## config.mk

```make
export PLATFORM = asap7
export DESIGN_NAME = io_stage
export DESIGN_NICKNAME = d
export VERILOG_FILES = /design/src/rtl/io_stage.sv
export SDC_FILE = /design/constraint.sdc
export NUM_CORES = 1
export LEC_CHECK = 0
export BUFFER_PORTS_ARGS = -buffer_cell BUFx2_ASAP7_75t_R
export CORE_UTILIZATION = 51
export CORNER = WC
export DETAILED_ROUTE_END_ITERATION = 7
export GPL_ROUTABILITY_DRIVEN = 0
export GPL_TIMING_DRIVEN = 1
export MAX_ROUTING_LAYER = M5
export PLACE_DENSITY = 0.8
export SYNTH_ARGS = -nofsm -noshare
export SYNTH_HDL_FRONTEND = slang
export SYNTH_SLANG_ARGS = --single-unit
```

## constraint.sdc

```tcl
# times in ps, capacitances in fF
create_clock -name clock -period 440 [get_ports clock]
set_input_delay 22 -clock clock [delete_from_list [all_inputs] [get_ports clock]]
set_output_delay 22 -clock clock [all_outputs]
set_load 2 [all_outputs]
```

## src/rtl/io_stage.sv

```systemverilog
// Memory-access stage: holds one instruction from execute, waits for load data,
// aligns and extends it, and presents the result to write-back and the decode bypass.
package cpu_core_params;
  localparam int ProgramCount = 32;
  localparam int CpuData      = 32;

  typedef struct packed {
    logic                    valid;
    logic [ProgramCount-1:0] program_count;
    logic                    memory_load;
    logic [2:0]              load_kind;
    logic                    register_file_write_enabled;
    logic [4:0]              register_file_address;
    logic [CpuData-1:0]      alu_result;
    logic [CpuData-1:0]      rt_value;
  } EXToIOData;

  typedef struct packed {
    logic [ProgramCount-1:0] program_count;
    logic                    memory_load;
    logic [2:0]              load_kind;
    logic                    register_file_write_enabled;
    logic [4:0]              register_file_address;
    logic [CpuData-1:0]      alu_result;
    logic [CpuData-1:0]      rt_value;
  } IOPayload;

  typedef struct packed {
    logic                    valid;
    logic [ProgramCount-1:0] program_count;
    logic                    register_file_write_enabled;
    logic [4:0]              register_file_address;
    logic [CpuData-1:0]      final_result;
  } IOToWBData;

  typedef struct packed {
    logic               valid;
    logic               data_ready;
    logic [4:0]         register_file_address;
    logic [CpuData-1:0] data;
  } IOToIDBypass;
endpackage

module io_stage
  import cpu_core_params::*;
(
  input  logic                clock,
  input  logic                reset,
  output logic                io_allow_in,
  input  EXToIOData           ex_to_io_bus,
  input  logic                wb_allow_in,
  output IOToWBData           io_to_wb_bus,
  input  logic                data_sram_data_ok,
  input  logic [CpuData-1:0]  data_sram_rdata,
  output IOToIDBypass         io_to_id_bypass
);

  logic               io_valid_q, io_valid_d;
  IOPayload           payload_q, payload_d;
  logic               data_buffered_q, data_buffered_d;
  logic [CpuData-1:0] rdata_buffer_q, rdata_buffer_d;

  logic               io_ready_go;
  logic               io_leave;
  logic [CpuData-1:0] load_word;
  logic [CpuData-1:0] final_result;
  logic [1:0]         addr_lo;
  logic [7:0]         byte_sel;
  logic [15:0]        half_sel;
  logic [CpuData-1:0] rt;

  always_comb begin
    io_ready_go = !payload_q.memory_load || data_sram_data_ok || data_buffered_q;
    io_allow_in = !io_valid_q || (io_ready_go && wb_allow_in);
    io_leave    = io_valid_q && io_ready_go && wb_allow_in;
    load_word   = data_buffered_q ? rdata_buffer_q : data_sram_rdata;
  end

  always_comb begin
    io_valid_d      = io_valid_q;
    payload_d       = payload_q;
    data_buffered_d = data_buffered_q;
    rdata_buffer_d  = rdata_buffer_q;

    if (io_allow_in) io_valid_d = ex_to_io_bus.valid;

    if (ex_to_io_bus.valid && io_allow_in) begin
      payload_d.program_count               = ex_to_io_bus.program_count;
      payload_d.memory_load                 = ex_to_io_bus.memory_load;
      payload_d.load_kind                   = ex_to_io_bus.load_kind;
      payload_d.register_file_write_enabled = ex_to_io_bus.register_file_write_enabled;
      payload_d.register_file_address       = ex_to_io_bus.register_file_address;
      payload_d.alu_result                  = ex_to_io_bus.alu_result;
      payload_d.rt_value                    = ex_to_io_bus.rt_value;
    end

    // Capture the response only when WB stalls, since data_ok is a one-cycle pulse.
    if (io_leave) begin
      data_buffered_d = 1'b0;
    end else if (io_valid_q && payload_q.memory_load && data_sram_data_ok &&
                 !data_buffered_q && !wb_allow_in) begin
      data_buffered_d = 1'b1;
      rdata_buffer_d  = data_sram_rdata;
    end
  end

  always_ff @(posedge clock or negedge reset) begin
    if (!reset) begin
      io_valid_q      <= 1'b0;
      payload_q       <= '0;
      data_buffered_q <= 1'b0;
      rdata_buffer_q  <= '0;
    end else begin
      io_valid_q      <= io_valid_d;
      payload_q       <= payload_d;
      data_buffered_q <= data_buffered_d;
      rdata_buffer_q  <= rdata_buffer_d;
    end
  end

  always_comb begin
    addr_lo = payload_q.alu_result[1:0];
    rt      = payload_q.rt_value;

    case (addr_lo)
      2'd0:    byte_sel = load_word[7:0];
      2'd1:    byte_sel = load_word[15:8];
      2'd2:    byte_sel = load_word[23:16];
      default: byte_sel = load_word[31:24];
    endcase
    // Halfword alignment faults are trapped upstream, so only bit 1 matters.
    half_sel = addr_lo[1] ? load_word[31:16] : load_word[15:0];

    final_result = payload_q.alu_result;
    if (payload_q.memory_load) begin
      case (payload_q.load_kind)
        3'd1: final_result = {{24{byte_sel[7]}}, byte_sel};
        3'd2: final_result = {24'd0, byte_sel};
        3'd3: final_result = {{16{half_sel[15]}}, half_sel};
        3'd4: final_result = {16'd0, half_sel};
        3'd5: begin
          case (addr_lo)
            2'd0:    final_result = {load_word[7:0],  rt[23:0]};
            2'd1:    final_result = {load_word[15:0], rt[15:0]};
            2'd2:    final_result = {load_word[23:0], rt[7:0]};
            default: final_result = load_word;
          endcase
        end
        3'd6: begin
          case (addr_lo)
            2'd0:    final_result = load_word;
            2'd1:    final_result = {rt[31:24], load_word[31:8]};
            2'd2:    final_result = {rt[31:16], load_word[31:16]};
            default: final_result = {rt[31:8],  load_word[31:24]};
          endcase
        end
        default: final_result = load_word;
      endcase
    end
  end

  always_comb begin
    io_to_wb_bus                             = '0;
    io_to_wb_bus.valid                       = io_valid_q && io_ready_go;
    io_to_wb_bus.program_count               = payload_q.program_count;
    io_to_wb_bus.register_file_write_enabled = payload_q.register_file_write_enabled;
    io_to_wb_bus.register_file_address       = payload_q.register_file_address;
    io_to_wb_bus.final_result                = final_result;

    io_to_id_bypass                       = '0;
    io_to_id_bypass.valid                 = io_valid_q && payload_q.register_file_write_enabled;
    io_to_id_bypass.data_ready            = io_ready_go;
    io_to_id_bypass.register_file_address = payload_q.register_file_address;
    io_to_id_bypass.data                  = final_result;
  end

endmodule

```

==> results of run 1 <==
==> area by class of cell <==
class	instances	area [um2]
Multi-Input combinational cell	687	71.72
Fill cell	1119	65.29
Timing Repair Buffer	826	64.63
Sequential cell	140	53.07
Tie cell	140	6.124
Clock buffer	19	3.747
Tap cell	122	3.558
Inverter	70	3.149
Clock inverter	13	1.750
==> worst paths after layout <==
check	cells past startpoint	slack, ps	startpoint	to
setup / recovery	9	-202	addr_lo[1]$_DFFE_PN0P_	io_to_id_bypass[15]
hold / removal	5	-5	reset	rdata_buffer_q[14]$_DFFE_PN0P_
setup reg to reg	9	-37	data_buffered_q$_DFFE_PN0P_	io_to_wb_bus[39]$_DFFE_PN0P_
hold reg to reg	2	113	io_to_wb_bus[51]$_DFFE_PN0P_	io_to_wb_bus[51]$_DFFE_PN0P_
max in group asynchronous	5	350	reset	payload_q[50]$_DFFE_PN0P_
min in group clock	5	2	ex_to_io_bus[65]	io_to_id_bypass[33]$_DFFE_PN0P_
==> critical path, stage by stage (launching register included) <==
cell	delay [ps]
DFFASRHQNx1	89
BUFx6f	43
INVx2	24
BUFx6f	32
OA211x2	49
OA22x2	50
OA21x2	50
OR4x1	62
AO22x1	50
BUFx2	38
==> per-stage QoR <==
| stage | util | instances | total power, W | setup TNS [ps] | hold slack (ps) |
|---|---|---|---|---|---|
| final | 0.7609 | 2017 | 0.001578 | -14760 | -5.383 |
| after global routing | 0.7609 | 2017 | 0.001616 | -17156 | -9.585 |
| after CTS | 0.7269 | 1902 | 0.001523 | -14306 | -23.64 |
| after detailed placement | 0.6153 | 1548 | 0.001184 | -7559 | 57.06 |
| after global placement | 0.6153 | 1548 | 0.001177 | -6694 | 57.93 |
| after floorplan | - | 1191 | 0.001020 | -1250 | -6.248 |
==> cell usage in the layout (no fill, tap or decap), drive strengths merged <==
master / n
BUF: 845
AO21: 195
NOR2: 161
DFFASRHQN: 140
TIEHI: 140
INV: 81
OA211: 39
NAND2: 36
AND2: 34
OA21: 29
OR2: 27
OAI21: 25
AOI21: 18
AOI22: 17
AO22: 17
AO222: 14
AND3: 13
OAI22: 13
OR3: 9
AOI211: 9
OA22: 8
OA222: 7
AO211: 5
AOI221: 3
AO221: 2
AND4: 2
OR4: 2
CKINVDC: 2
NOR3: 1
OA33: 1
==> flip-flops by register name, summed over array words and instances (netlist names) <==
register         flops
io_to_wb_bus        33
io_valid_q           1
io_to_id_bypass      5
data_buffered_q      1
payload_q           34
addr_lo              2
rt                  32
rdata_buffer_q      32
==> routing by layer <==
metal  track usage  up-vias  share of wire  wire [um]
M6               -        0              0          0
M2          0.3106     7375           0.31       1410
M3          0.3128     1233           0.52       2373
M1               -     5078              -          -
M5         0.04549        0          0.045        204
M7               -        -              0          0
M4         0.04270      180           0.13        575
==> power by group through the flow <==
| stage | registers [W] | logic (W) | clock network [W] |
|---|---|---|---|
| floorplan | 0.000431 | 0.000589 | 0 |
| detailed placement | 0.000444 | 0.000739 | 0 |
| global route | 0.000447 | 0.000869 | 0.000301 |
| CTS | 0.000440 | 0.000793 | 0.000290 |
| finish | 0.000444 | 0.000841 | 0.000292 |
| global placement | 0.000444 | 0.000732 | 0 |
==> cell families (layout without fill, tap and decap cells) <==
kind of cell,after synthesis,in the layout,share of synthesized area
other,1,140,0.0003094
flip-flops,140,140,0.3754
AND/OR/NAND/NOR,284,285,0.1780
AO/OA/AOI/OAI,402,402,0.3253
buffers and inverters,225,928,0.1210
==> repair_timing <==
item	CTS	global route
hold endpoints to repair	217	111
setup buffers	2	4
setup endpoints to repair	173	192
gates cloned	2	0
hold buffers	318	111
==> summary.txt, run 1 <==
Clock transition at the registers of the reported paths - 26 ps
Share of the yosys chip area belonging to registers - 0.3754
Area leader, netlist - DFFASRHQNx1
First-pass GRT wire length - 6403 um
Synth top area share - 0.3754
Worst-margin pin slew - 233.7 ps
Deepest clock path buffer count - 2
Vias per cell - 6.875
Power per Cell Area - 7595 nW/um2
Post-route clock skew - 8.924 ps
# IOs - 254
Min Tclk post-route - 641.7 ps
Failing checks - negative hold slack, negative setup slack
Internal power - 0.0009573 W
Average wire per standard cell - 2.263 um
Cell types occupying the most area after synthesis - DFFASRHQNx1 38%, NOR2x1 10%, AO21x1 7.1%
Nets - 2025
DIE AREA - 347.8 um2
Vias - 13.87k
Die Ht - 18.65 um
Ys Warns - 1
Clock Power Share - 0.185
GRT Util Overall - 0.1904
Sequential power share - 0.281
Post-Syn Instances - 1052
Commonest cells post-synth - 161 x NOR2x1, 140 x DFFASRHQNx1, 115 x AO21x1
Cell with the most instances after synthesis - NOR2x1
Critical Path Fanout Max - 15
Fin worst setup slack - -201.7 ps
RSZ-0062 raised after global routing - yes
Hold Fails Final Rpt - 9
Detailed Route Iter0 Violations - 447
P&R area growth vs syn - 46.96%
Seq cells post-synth - 140
VDD IR max - 4934 uV
Dpl cell area - 168.0 um2
Worst relative slew slack - 0.2698
Pleak - 2199 nW
Pre-antenna DRT Iters - 4
Combinational Power Share - 0.533
Dpl hpwl - 2909 um
Post-DRT Antenna Nets - 0
Hold Path Class - in -> async
Share of cells above drive strength 1 - 0.5910
Critical Path RT - 418 ps
Sw Ratio - 0.3919
Final setup viols - 174
Initial Utilization - 0.5178
CTS tree - built
Classification of the worst setup path - reg -> out
Synth async-reset ratio - 1.000
Core Area - 273.0 um2
Clock root buffer - BUFx4
Grt ovf - 0
# DRC - 0
Mapped Avg Cell Area - 0.1344 um2
Crit end category - output port
Dpl ws - -62.65 ps
Antenna Cells - 0
CTS Buf Count - 17
PortBufs - 253
Setup crit start kind - flop
Finished Cell Area - 207.8 um2
Mapped cell area - 141.4 um2
Sw power - 0.0006183 W
Worst-case hold slack - -5.383 ps
Max-cap violations - 0
Crit share post-route - 1.458
Routed WL - 4565 um
Clock sink count - 140
F_max - 1.558 GHz
Status - finished, violations left
Yosys cell types - 36
Critical Path AT - 620 ps
Max Slew Vio Count - 0
Pin count of the biggest net entering global routing - 78
Vias in the first global route - 12.41k
Worst skew pair latency - 128 ps
Die X - 18.65 um
H-tree Lvls - 4
Ys flop type - DFFASRHQNx1
FP Rows - 61
(Power assumes the default switching activity.)
==> run 2, diff against run 1 <==
CORE_ASPECT_RATIO = 0.75   (was unset)
==> summary.txt, run 2 (synthesis results as in run 1) <==
Clock Power Share - 0.172 (-0.013)
CTS Buf Count - 17 (unchanged)
Largest register by flop count - payload_q
Crit end category - output port
Max-cap violations - 0 (unchanged)
RSZ-0062 raised after global routing - yes
FP Rows - 53 (-13%)
Post-route clock skew - 8.871 ps (-0.05366 ps)
Initial Utilization - 0.5153 (-0.002422)
Grt ovf - 0 (unchanged)
Detailed Route Iter0 Violations - 368 (-18%)
Routed WL - 5289 um (+16%)
Hold Fails Final Rpt - 1 (-8)
Vias per cell - 7.303 (+6.2%)
P&R area growth vs syn - 56.53%
# IOs - 254 (unchanged)
Hold Path Class - in -> reg
Sw power - 0.0006650 W (+7.5%)
Pre-antenna DRT Iters - 6 (+2)
Pin count of the biggest net entering global routing - 73 (-6.4%)
Sw Ratio - 0.3940 (+0.002141)
Deepest clock path buffer count - 2 (unchanged)
Die Ht - 16.42 um (-12%)
Post-DRT Antenna Nets - 0 (unchanged)
Worst relative slew slack - 0.3459 (+0.07613)
Failing checks - negative hold slack, negative setup slack
Clock sink count - 140 (unchanged)
Reg-to-Reg End - payload_q[48]$_DFFE_PN0P_
PortBufs - 253 (unchanged)
Most frequent cells in the layout - 748 x BUFx2, 140 x DFFASRHQNx1, 140 x TIEHIx1
Max reg flops - 34 (unchanged)
FILL cells - 1052 (-6.0%)
Status - finished, violations left
Setup crit start kind - flop
Critical Path Fanout Max - 14 (-1)
Average wire per standard cell - 2.559 um (+13%)
DIE AREA - 348.5 um2 (+0.19%)
GRT Util Overall - 0.1929 (+0.002567)
VDD IR max - 3622 uV (-27%)
H-tree Lvls - 4 (unchanged)
Worst skew pair latency - 130 ps (+2 ps)
Worst R2R Start - data_buffered_q$_DFFE_PN0P_
Final Core Density - 0.8066 (+0.04576)
Share of cells above drive strength 1 - 0.6446 (+0.05354)
Combinational Power Share - 0.557 (+0.024)
R2R depth - 11 (+2)
Max Slew Vio Count - 0 (unchanged)
Classification of the worst setup path - reg -> out
Critical Path RT - 418 ps (about the same)
Vias - 15.10k (+8.9%)
Hold EP - io_to_wb_bus[41]$_DFFE_PN0P_
Fin worst setup slack - -217.2 ps (-15.50 ps)
Worst-margin pin slew - 209.3 ps (-24.36 ps)
Worst-case hold slack - -0.8602 ps (+4.523 ps)
Vias in the first global route - 12.30k (-0.87%)
# DRC - 0 (unchanged)
Dpl hpwl - 3028 um (+4.1%)
Clock transition at the registers of the reported paths - 26 ps (about the same)
Nets - 2091 (+3.3%)
Core Area - 274.3 um2 (+0.47%)
Final setup viols - 179 (+2.9%)
F_max - 1.522 GHz (-2.4%)
Internal power - 0.001020 W (+6.6%)
Crit share post-route - 1.494 (+0.03522)
Die X - 21.22 um (+14%)
Clock root buffer - BUFx4
Startpoint of the worst hold path - ex_to_io_bus[77]
Sequential power share - 0.270 (-0.011)
Hold Crit Depth - 5
CTS tree - built
First-pass GRT wire length - 6482 um (+1.2%)
Critical Path AT - 635 ps (+15 ps)
Most common cell after layout, fill and taps aside - BUFx2
Min Tclk post-route - 657.2 ps (+15.50 ps)
Reg2Reg Setup Slack - -90 ps (-53 ps)
Power per Cell Area - 7627 nW/um2 (+0.42%)
Pleak - 2486 nW (+13%)
Antenna Cells - 0 (unchanged)
## run 2: metrics by stage
step	setup TNS [ps]	setup WS [ps]	std cells	total power [W]	cell area (um2)
floorplan	-1250	-50.10	1191	0.001020	148.5
global placement	-7866	-64.70	1535	0.001180	167.5
detailed placement	-8931	-72.78	1535	0.001189	167.5
CTS	-15380	-203.1	1890	0.001557	198.1
global route	-22187	-225.9	2067	0.001723	221.3
finish	-20884	-217.2	2067	0.001688	221.3
## run 2: area by class of cell
cell class | count | area (um2) | area share
Sequential cell | 140 | 53.07 | 0.2398
Inverter | 70 | 3.193 | 0.01443
Multi-Input combinational cell | 691 | 77.14 | 0.3486
Clock inverter | 10 | 1.400 | 0.006325
Tap cell | 106 | 3.091 | 0.01397
Timing Repair Buffer | 888 | 73.22 | 0.3309
Tie cell | 140 | 6.124 | 0.02767
Clock buffer | 22 | 4.039 | 0.01825
## run 2: what timing repair did
item | 4_1_cts | 5_1_grt
pin swaps | 12 | 23
hold buffers | 316 | 136
setup endpoints to repair | 173 | 184
cloned | 2 | 25
hold endpoints to repair | 212 | 116
setup buffers | 5 | 17
## run 2: layer usage
metal	global-route usage	up-vias	share of wire	wire length (um)
M2	0.3305	7951	0.29	1518
M1	-	5214	-	-
M4	0.05626	233	0.17	893
M3	0.2957	1698	0.50	2670
M5	0.04346	0	0.039	207
M7	-	-	0	0
M6	-	0	0	0
## run 2: power by group through the flow
stage,Clock (W),Sequential (W),Combinational [W]
final,0.000291,0.000456,0.000940
after global placement,0,0.000443,0.000738
after CTS,0.000287,0.000440,0.000830
after floorplan,0,0.000431,0.000589
after global routing,0.000299,0.000460,0.000964
after detailed placement,0,0.000444,0.000745
## run 2: critical path: stages (launching register included)
cell,delay (ps)
DFFASRHQNx1,102
BUFx6f,47
BUFx4f,45
AND2x2,39
BUFx3,39
OA21x2,47
NOR2x2,35
OAI22x1,34
AOI21x1,40
AOI22x1,31
BUFx3,43
## run 2: how the worst max path moves through the flow
stage / from / to / depth (start not counted)
6_report: addr_lo[1]$_DFFE_PN0P_ / io_to_id_bypass[24] / 10
5_1_grt: addr_lo[1]$_DFFE_PN0P_ / io_to_id_bypass[24] / 10
3_5_place_dp: addr_lo[1]$_DFFE_PN0P_ / io_to_wb_bus[3] / 9
2_1_floorplan: addr_lo[1]$_DFFE_PN0P_ / io_to_wb_bus[2] / 8
3_3_place_gp: addr_lo[1]$_DFFE_PN0P_ / io_to_id_bypass[24] / 10
4_1_cts: addr_lo[1]$_DFFE_PN0P_ / io_to_id_bypass[29] / 9
==> run 3, diff against run 2 <==
SKIP_LAST_GASP = 1   (was unset)
==> summary.txt, run 3 (synthesis results as in run 1) <==
Worst-case hold slack - 2.129 ps (+2.990 ps)
Crit share post-route - 1.473 (-0.02062)
Max reg flops - 34 (unchanged)
F_max - 1.543 GHz (+1.4%)
Antenna Cells - 0 (unchanged)
Status - finished, violations left
Dpl cells - 1535 (unchanged)
# IOs - 254 (unchanged)
Vias - 14.07k (-6.8%)
Worst relative slew slack - 0.3838 (+0.03787)
Critical Path Fanout Max - 14 (unchanged)
Register area - 53.07 um2 (unchanged)
Worst R2R Start - data_buffered_q$_DFFE_PN0P_
Grt ovf - 0 (unchanged)
Max Slew Vio Count - 0 (unchanged)
Initial Utilization - 0.5153 (unchanged)
Vias per cell - 6.939 (-5.0%)
Pin count of the biggest net entering global routing - 73 (unchanged)
Core Area - 274.3 um2 (unchanged)
DIE AREA - 348.5 um2 (unchanged)
Worst skew pair latency - 128 ps (-2 ps)
Critical Path AT - 626 ps (-9 ps)
Max-cap violations - 0 (unchanged)
Clock transition at the registers of the reported paths - 23 ps (-3 ps)
Crit end category - output port
Power per Cell Area - 7644 nW/um2 (+0.22%)
Post-route clock skew - 8.568 ps (-0.3027 ps)
GRT Util Overall - 0.1921 (-0.0008179)
CTS tree - built
Vias in the first global route - 12.27k (-0.21%)
PortBufs - 253 (unchanged)
Clock root buffer - BUFx4
Largest register by flop count - payload_q
Most common cell after layout, fill and taps aside - BUFx2
Deepest clock path buffer count - 2 (unchanged)
Average wire per standard cell - 2.310 um (-9.7%)
Buf/Inv on CP - 3 (-1)
First-pass GRT wire length - 6459 um (-0.35%)
R2R depth - 9 (-2)
Critical Path RT - 418 ps (about the same)
RSZ-0062 raised after global routing - yes
Routed WL - 4684 um (-11%)
Setup crit start kind - flop
FP Rows - 53 (unchanged)
Pre-antenna DRT Iters - 4 (-2)
CTS Buf Count - 17 (unchanged)
CP top delay family - compound AO/OA/AOI/OAI gates
FILL cells - 1193 (+13%)
Dpl hpwl - 3028 um (unchanged)
Multi-input logic area - 71.72 um2 (-7.0%)
Worst path depth - 8 (-2)
Min Tclk post-route - 648.2 ps (-9.071 ps)
Cell Chain, Critical Path - BUFx6f, BUFx4f, OA211x2, OA22x2, OA21x2, OR4x1, AO22x1, BUFx2
# DRC - 0 (unchanged)
Post-DRT Antenna Nets - 0 (unchanged)
Post-route insts no fill - 2028 (-1.9%)
VDD IR max - 3587 uV (-0.94%)
Hold Path Class - in -> async
Pleak - 2173 nW (-13%)
Final setup viols - 173 (-3.4%)
Slowest cell on crit path - DFFASRHQNx1
Worst-margin pin slew - 197.2 ps (-12.12 ps)
Detailed Route Iter0 Violations - 418 (+14%)
Share of cells above drive strength 1 - 0.5952 (-0.04936)
Slowest cell delay on critical path - 101 ps (-2 ps)
P&R area growth vs syn - 46.97%
Fin worst setup slack - -208.2 ps (+9.071 ps)
Failing checks - negative setup slack
Nets - 2052 (-1.9%)
Most frequent cells in the layout - 801 x BUFx2, 158 x NOR2x1, 140 x DFFASRHQNx1, 140 x TIEHIx1, 113 x AO21x1
Hold Fails Final Rpt - 0 (-1)
Reg2Reg Setup Slack - -74 ps (+16 ps)
H-tree Lvls - 4 (unchanged)
Classification of the worst setup path - reg -> out
Die Ht - 16.42 um (unchanged)
Clock sink count - 140 (unchanged)
Reg-to-Reg End - rt[6]$_DFFE_PN0P_
Die X - 21.22 um (unchanged)
==> run 3: changes by cell type in the layout (fill, tap and decap cells not counted), sizes merged <==
cell | previous run | this run
BUF | 910 | 876
AND2 | 38 | 33
==> run 3: worst max-delay path by stage <==
stage | from | endpoint | slack (ps)
global placement | addr_lo[1]$_DFFE_PN0P_ | io_to_id_bypass[24] | -65
global route | addr_lo[1]$_DFFE_PN0P_ | io_to_id_bypass[15] | -228
CTS | addr_lo[1]$_DFFE_PN0P_ | io_to_id_bypass[29] | -203
detailed placement | addr_lo[1]$_DFFE_PN0P_ | io_to_wb_bus[3] | -73
floorplan | addr_lo[1]$_DFFE_PN0P_ | io_to_wb_bus[2] | -50
finish | addr_lo[1]$_DFFE_PN0P_ | io_to_id_bypass[15] | -208
==> run 3: timing repair <==
action | 4_1_cts | 5_1_grt
endpoints found under the hold margin | 212 | 112
setup buffers | 5 | 1
pin swaps | 12 | 4
hold buffers | 316 | 137
endpoints found under the setup margin | 173 | 184
gates cloned | 2 | 0
==> run 3: layout make-up <==
class,instances,area share
Multi-Input combinational cell,686,0.3452
Inverter,70,0.01509
Tie cell,140,0.02947
Tap cell,106,0.01488
Clock buffer,22,0.01944
Clock inverter,10,0.006737
Timing Repair Buffer,854,0.3138
Sequential cell,140,0.2554
==> run 3: per-layer routing <==
metal | wire [um] | global-route usage
M2 | 1464 | 0.3321
M3 | 2340 | 0.2938
M4 | 707 | 0.05416
M5 | 172 | 0.04262
M6 | 0 | -
M7 | 0 | -
==> run 3: through the flow <==
step           utilization  power, W  area [um2]  setup TNS [ps]  setup slack, ps
2_1_floorplan            -  0.001020       148.5           -1250           -50.10
3_3_place_gp        0.6107  0.001180       167.5           -7866           -64.70
3_5_place_dp        0.6107  0.001189       167.5           -8931           -72.78
4_1_cts             0.7195  0.001545       197.4          -17124           -203.1
5_1_grt             0.7574  0.001628       207.8          -20550           -227.9
6_report            0.7574  0.001588       207.8          -18615           -208.2
==> run 3: power breakdown <==
part | internal [W] | switching [W] | total (W)
logic | 0.000446 | 0.000409 | 0.000857
registers | 0.000362 | 0.0000806 | 0.000443
clock network | 0.000157 | 0.000130 | 0.000287
total | 0.000966 | 0.000620 | 0.00159
==> run 3: tightest hold or removal path: cells and delay by family <==
family / cells / cell delay (ps)
buffers and inverters: 5 / 154
